**config.mk**
```make
export PLATFORM = ihp-sg13g2
export DESIGN_NAME = mealy_input_conditioner
export DESIGN_NICKNAME = d
export VERILOG_FILES = /design/src/rtl/mealy_pkg.sv /design/src/rtl/sync_debounce.sv /design/src/rtl/mealy_input_conditioner.sv
export SDC_FILE = /design/constraint.sdc
export NUM_CORES = 1
export LEC_CHECK = 0
export BUFFER_PORTS_ARGS = -buffer_cell sg13g2_buf_4
export CORE_AREA = 24 24 87 90
export CTS_BUF_LIST = sg13g2_buf_16
export DETAILED_ROUTE_END_ITERATION = 8
export DIE_AREA = 0 0 111 114
export SYNTH_ARGS = -nofsm -noshare
export SYNTH_HDL_FRONTEND = slang
export SYNTH_SLANG_ARGS = --single-unit
```
**constraint.sdc**
```tcl
create_clock -name clk -period 0.8 [get_ports clk]
set_input_delay 0.08 -clock clk [delete_from_list [all_inputs] [get_ports clk]]
set_output_delay 0.08 -clock clk [all_outputs]
set_load 0.02 [all_outputs]
```
**src/rtl/mealy_pkg.sv**
```systemverilog
// Shared types for the mealy_fsm front end: the 2-bit input symbol and its idle value.
package mealy_pkg;

  typedef logic [1:0] sym_t;

  localparam sym_t SYM_IDLE = 2'b00;

  // Counter width able to hold 0..n-1; a disabled (n<=1) counter still gets one bit.
  function automatic int cnt_width(input int n);
    return (n > 1) ? $clog2(n) : 1;
  endfunction

endpackage

```
**src/rtl/sync_debounce.sv**
```systemverilog
// Two-flop synchroniser plus a whole-vector debouncer: one candidate, one saturating counter.
// accept pulses in the cycle before stable takes the candidate value.
module sync_debounce
  import mealy_pkg::*;
#(
  parameter int WIDTH           = 2,
  parameter int DEBOUNCE_CYCLES = 4
) (
  input  logic             clk,
  input  logic             rst,
  input  logic [WIDTH-1:0] din,
  output logic [WIDTH-1:0] cand,
  output logic [WIDTH-1:0] stable,
  output logic             accept
);

  localparam int               CNT_W   = cnt_width(DEBOUNCE_CYCLES);
  localparam logic [CNT_W-1:0] CNT_MAX = CNT_W'(DEBOUNCE_CYCLES - 1);

  logic [WIDTH-1:0] s1_q, s1_d;
  logic [WIDTH-1:0] s2_q, s2_d;
  logic [WIDTH-1:0] cand_q, cand_d;
  logic [WIDTH-1:0] stable_q, stable_d;
  logic [CNT_W-1:0] cnt_q, cnt_d;

  always_ff @(posedge clk) begin
    if (rst) begin
      s1_q     <= '0;
      s2_q     <= '0;
      cand_q   <= '0;
      stable_q <= '0;
      cnt_q    <= '0;
    end else begin
      s1_q     <= s1_d;
      s2_q     <= s2_d;
      cand_q   <= cand_d;
      stable_q <= stable_d;
      cnt_q    <= cnt_d;
    end
  end

  always_comb begin
    s1_d     = din;
    s2_d     = s1_q;
    cand_d   = cand_q;
    cnt_d    = cnt_q;
    stable_d = stable_q;
    accept   = (cnt_q == CNT_MAX) && (cand_q != stable_q);

    // Any movement of the synchronised vector restarts the settle count.
    if (s2_q != cand_q) begin
      cand_d = s2_q;
      cnt_d  = '0;
    end else if (cnt_q != CNT_MAX) begin
      cnt_d = cnt_q + 1'b1;
    end

    if (accept) begin
      stable_d = cand_q;
    end
  end

  assign cand   = cand_q;
  assign stable = stable_q;

endmodule

```
**src/rtl/mealy_input_conditioner.sv**
```systemverilog
// Button front end for mealy_fsm: debounced symbol strobe on en with x, plus optional auto-repeat.
module mealy_input_conditioner
  import mealy_pkg::*;
#(
  parameter int DEBOUNCE_CYCLES = 4,
  parameter int REPEAT_CYCLES   = 0
) (
  input  logic       clk,
  input  logic       rst,
  input  logic [1:0] btn_raw,
  output logic [1:0] x,
  output logic       en
);

  localparam int               RPT_W     = cnt_width(REPEAT_CYCLES);
  localparam bit               REPEAT_ON = (REPEAT_CYCLES > 0);
  localparam logic [RPT_W-1:0] RPT_LAST  = RPT_W'(REPEAT_ON ? REPEAT_CYCLES - 1 : 0);

  sym_t             cand;
  sym_t             stable;
  logic             accept;

  sym_t             x_q, x_d;
  logic             en_q, en_d;
  logic [RPT_W-1:0] rpt_q, rpt_d;

  sync_debounce #(
    .WIDTH          (2),
    .DEBOUNCE_CYCLES(DEBOUNCE_CYCLES)
  ) u_sync_debounce (
    .clk   (clk),
    .rst   (rst),
    .din   (btn_raw),
    .cand  (cand),
    .stable(stable),
    .accept(accept)
  );

  always_ff @(posedge clk) begin
    if (rst) begin
      x_q   <= SYM_IDLE;
      en_q  <= 1'b0;
      rpt_q <= '0;
    end else begin
      x_q   <= x_d;
      en_q  <= en_d;
      rpt_q <= rpt_d;
    end
  end

  always_comb begin
    x_d   = x_q;
    en_d  = 1'b0;
    rpt_d = rpt_q;

    // An accept wins over a repeat tick; releases update stable but never strobe.
    if (accept) begin
      rpt_d = '0;
      if (cand != SYM_IDLE) begin
        x_d  = cand;
        en_d = 1'b1;
      end
    end else if (stable == SYM_IDLE || !REPEAT_ON) begin
      rpt_d = '0;
    end else if (rpt_q == RPT_LAST) begin
      en_d  = 1'b1;
      rpt_d = '0;
    end else begin
      rpt_d = rpt_q + 1'b1;
    end
  end

  assign x  = x_q;
  assign en = en_q;

endmodule

```
Yosys cells after proc, flatten, opt, wreduce, memory -nomap -nowiden
Cells that the tools add are included.
{ "totals": {"in_bits": 4, "register_bits": 13} }
{ "classes": {"reduce_logical": 5, "mux": 1, "bitwise_logic": 1, "add_sub_neg": 1, "n_eq_ne": 4} }
{ "op_table": {"columns": ["operator", "n"], "rows": [
  ["$ne A2 B2 Y1", 2],
  ["$reduce_or A2 Y1", 2],
  ["$add A2 B1 Y2 const B", 1],
  ["$eq A2 B2 Y1 const B", 1],
  ["$ne A2 B2 Y1 const B", 1],
  ["$reduce_and A2 Y1", 1],
  ["$reduce_bool A2 Y1", 1],
  ["$logic_and A1 B1 Y1", 1],
  ["$mux W1", 1],
  ["$not A1 Y1", 1]
]} }

Longest topological paths before layout
{ "logic_depth": {"depth_word": 4, "ltp_mapped": 4, "ltp_nobuf": 4} }

Cells and area by module
A second synthesis with hierarchy kept.
{ "hier_totals": {"hier_cells": 50, "hier_area_um2": 1001.5} }
{ "modules_own_cells": {"columns": ["mod", "area_each_um2", "instances", "cells_per_inst"], "rows": [
  ["sync_debounce", 745.7, 1, 35],
  ["mealy_input_conditioner", 255.8, 1, 15]
]} }

Worst setup path before layout
No wires, ideal clock.
{ "synth_path": {"path_type": "register -> register", "startpoint": "register u_sync_debounce.cand_q[1], in the netlist u_sync_debounce.cand[1]", "endpoint": "register x_q[1], in the netlist x[1]", "setup_ps": 126, "required_time_ps": 674, "setup_slack_ps": 127, "path_buffers": 0, "path_stages_with_launch": 5, "synth_period_minus_slack_ps": 673, "arrival_time_ps": 547, "path_cell_list": "dfrbpq_1 -> xnor2_1 -> a21oi_1 -> nand2b_1 -> a21oi_1"} }
{ "synth_via": {"elab_chain_len": 3, "elab_cells_between_ends": 4, "classes_between": "eq/ne (1); reduce/logical (3)"} }
{ "synth_lines": {"columns": ["item", "line_no", "rtl"], "rows": [
  ["start: declaration", "sync_debounce.sv:22", "logic [WIDTH-1:0] cand_q, cand_d;"],
  ["start signal: assignment", "sync_debounce.sv:36", "cand_q <= cand_d;"],
  ["$ne A2 B2 Y1", "sync_debounce.sv:48", "accept = (cnt_q == CNT_MAX) && (cand_q != stable_q);"],
  ["$logic_and A1 B1 Y1", "sync_debounce.sv:48", null],
  ["$reduce_and A2 Y1 (no source line)", null, null],
  ["end signal: assignment", "mealy_input_conditioner.sv:41", "x_q <= SYM_IDLE;"],
  ["end signal: assignment", "mealy_input_conditioner.sv:45", "x_q <= x_d;"],
  ["end: declaration", "mealy_input_conditioner.sv:23", "sym_t x_q, x_d;"]
]} }
Parallel ways exist; a longest one is shown, timed or not.
A chain may end at the register's enable or synchronous reset.

Worst setup path after layout
Same ends and word-level chain as after synthesis.

==> reports/qor.yml <==
status: "completed"
hold_path_depth: 2
remaining_drc_errors: 0
worstHoldStart: "btn_raw[1]"
cts.htree.levels: 1
startpoint_type: "flop"
firstDrtPassIters: 3
crit_chain: "xnor2_1 -> a21oi_1 -> nand2b_1 -> a21oi_1"
syn_area_um2: 965.3
worst_slack_ps: 70.82
die_height_um: 114
clk_pin_slew_worst_paths_ps: 20
instances_no_fill: 71
cap_violations: 0
diodes: 0
max_slew_margin_pct: 95.02
drv_fanout: 0
rsz0062_at_grt: "no"
critPathRequiredTime_ps: 800
finalSetupViolCount: 0
antenna_found_initial: 0
finalMaxSlewViolations: 0
fin_crit_sh_pct: 91.15
io_pins: 7
wirelength_mm: 1.344
finalHoldViolations: 0
port_buffers: 6
power.density_nw_per_um2: 1317
utilization_pct: 33.92
max_stage_delay_ps: 230
r2r.worst_path.cells: 4
taps: 0
grt_usage_pct: 1.594
critPathMaxFanout: 5
ant_nets: 0
cts_root_buffer: "buf_16"
power_leakage_nw: 162.3
synthCells: 48
numCtsBuffers: 3
period_needed_ps: 729.2
critPathSlowestCell: "dfrbpq_1"
cp_num_buf_inv: 0
cts_tree: "built"
synth-seq-cells: 13
synth_cell_types: 17
crit_type: "flop to flop"
syn_avg_cell_area_um2: 20.11
clock_sinks: 13
wl_metal4_um: 0
rows: 16
yosysWarningCount: 1
skew_ps: 0.4724
dieArea_um2: 12650
rrSetupSlack_ps: 70
vias: 352
grt_pass1_vias: 354
cp-end-kind: "flop"
multi_input_area_um2: 303.0
layout-drive-gt1-share_pct: 14.08
setup_tns_ps: 0
drt-metal2-wl_um: 771
ir_drop_mv: 8.234
overflow: 0
fin_nets: 76
routed_via_density: 4.958
hp-class: "input port to flop"
gp_congestion: 0.4744
die_w_um: 111
dp_hpwl_um: 997
dpl_worst_slack_ps: 74.71
cp_common_cell: "a21oi_1"
drt-initial-drc-count: 18
fill_cells: 258
max_freq_mhz: 1371
r2r_start: "u_sync_debounce.cand[1]"
wl_metal3_um: 572
clock_latency_ps: 120
tightest_slew_ps: 125.0
seq_area_um2: 638.7
ys_seq_area_share_pct: 65.98
area_growth_pct: 33.65
holdWs_ps: 108.5
r2r-end: "x[1]"
fp.coreArea_um2: 3803
crit_arrival_ps: 730
routedWlPerCell_um: 18.93
start_util_pct: 25.38
cts_hold_buffers: 0
path_delay_family: "flip-flops"
grt_pass1_wl_mm: 2.109
dp_cells: 66
clk_path_buf_depth: 2
min_to: "u_sync_debounce.s1_q[1]"
top_layer: "Metal3"
grt_max_degree: 9
==> synth_stat cells <==
master | n | share of area (%)
xor2_1 | 2 | 3.0
nor2_1 | 2 | 1.5
buf_1 | 1 | 0.75
a21o_1 | 1 | 1.3
nand2_1 | 3 | 2.3
o21ai_1 | 2 | 1.9
inv_1 | 2 | 1.1
tiehi | 1 | 0.75
nor4_1 | 2 | 2.3
nand2b_1 | 1 | 0.94
a21oi_1 | 5 | 4.7
xnor2_1 | 2 | 3.0
nor3_1 | 1 | 0.94
nand3_1 | 2 | 1.9
a22oi_1 | 1 | 1.1
dfrbpq_1 | 13 | 66
nor2b_1 | 7 | 6.6
==> through the flow <==
step	power [mW]	cell area, um2
floorplan	0.9508	1052
global placement	0.9662	1139
detailed placement	0.9682	1139
CTS	1.715	1281
global route	1.749	1290
finish	1.699	1290
==> state kept, by name, indices dropped and copies added, names as in the netlist <==
name,cells
u_sync_debounce.cand,2
u_sync_debounce.cnt_q,2
u_sync_debounce.s1_q,2
u_sync_debounce.s2_q,2
u_sync_debounce.stable,2
x,2
en,1
==> routing by layer <==
layer | track usage (%) | up-vias
Metal5 | 0 | -
Metal4 | 0 | 0
Metal3 | 2.558 | 0
Metal2 | 4.011 | 146
Metal1 | - | 206
==> repair_timing <==
action                                  CTS  global route
setup buffers                             0             1
resized for setup                         0             1
endpoints found under the setup margin    0             2
==> report_power, final <==
| part | internal (mW) | switching [mW] |
|---|---|---|
| registers | 0.907 | 0.0117 |
| clock network | 0.549 | 0.186 |
| logic | 0.0226 | 0.0218 |
==> worst max-delay path by stage <==
stage,startpoint,end,slack [ps],cells after the start
global route,u_sync_debounce.cand[1],x[0],8,4
CTS,u_sync_debounce.cand[0],x[0],60,4
floorplan,u_sync_debounce.cand[1],x[1],130,4
detailed placement,u_sync_debounce.cand[0],x[0],70,4
finish,u_sync_debounce.cand[1],x[1],70,4
global placement,u_sync_debounce.cand[1],x[0],80,4
==> final cells by class <==
class                   instances  area share [%]
flip-flops and latches         13           49.51
multi-input cells              31           23.49
clock buffers                   3           10.55
repair buffers                  8           7.876
tie cells                      13           7.314
inverters                       2          0.8439
clock inverters                 1          0.4219
==> logic make-up after synthesis <==
group,share of synthesized area (%)
flops,65.98
xor+xnor,6.015
buf+inv,1.880
other cells,0.7519
simple gates,16.35
compound gates,9.019
==> cell usage in the layout, fill, tap and decap left out, types with 3 or more instances in the layout <==
cell,n
a21oi_1,5
buf_4,6
nor2b_1,7
tiehi,13
inv_1,3
buf_16,3
dfrbpq_1,12
nand2_1,3
(Power assumes the default switching activity.)
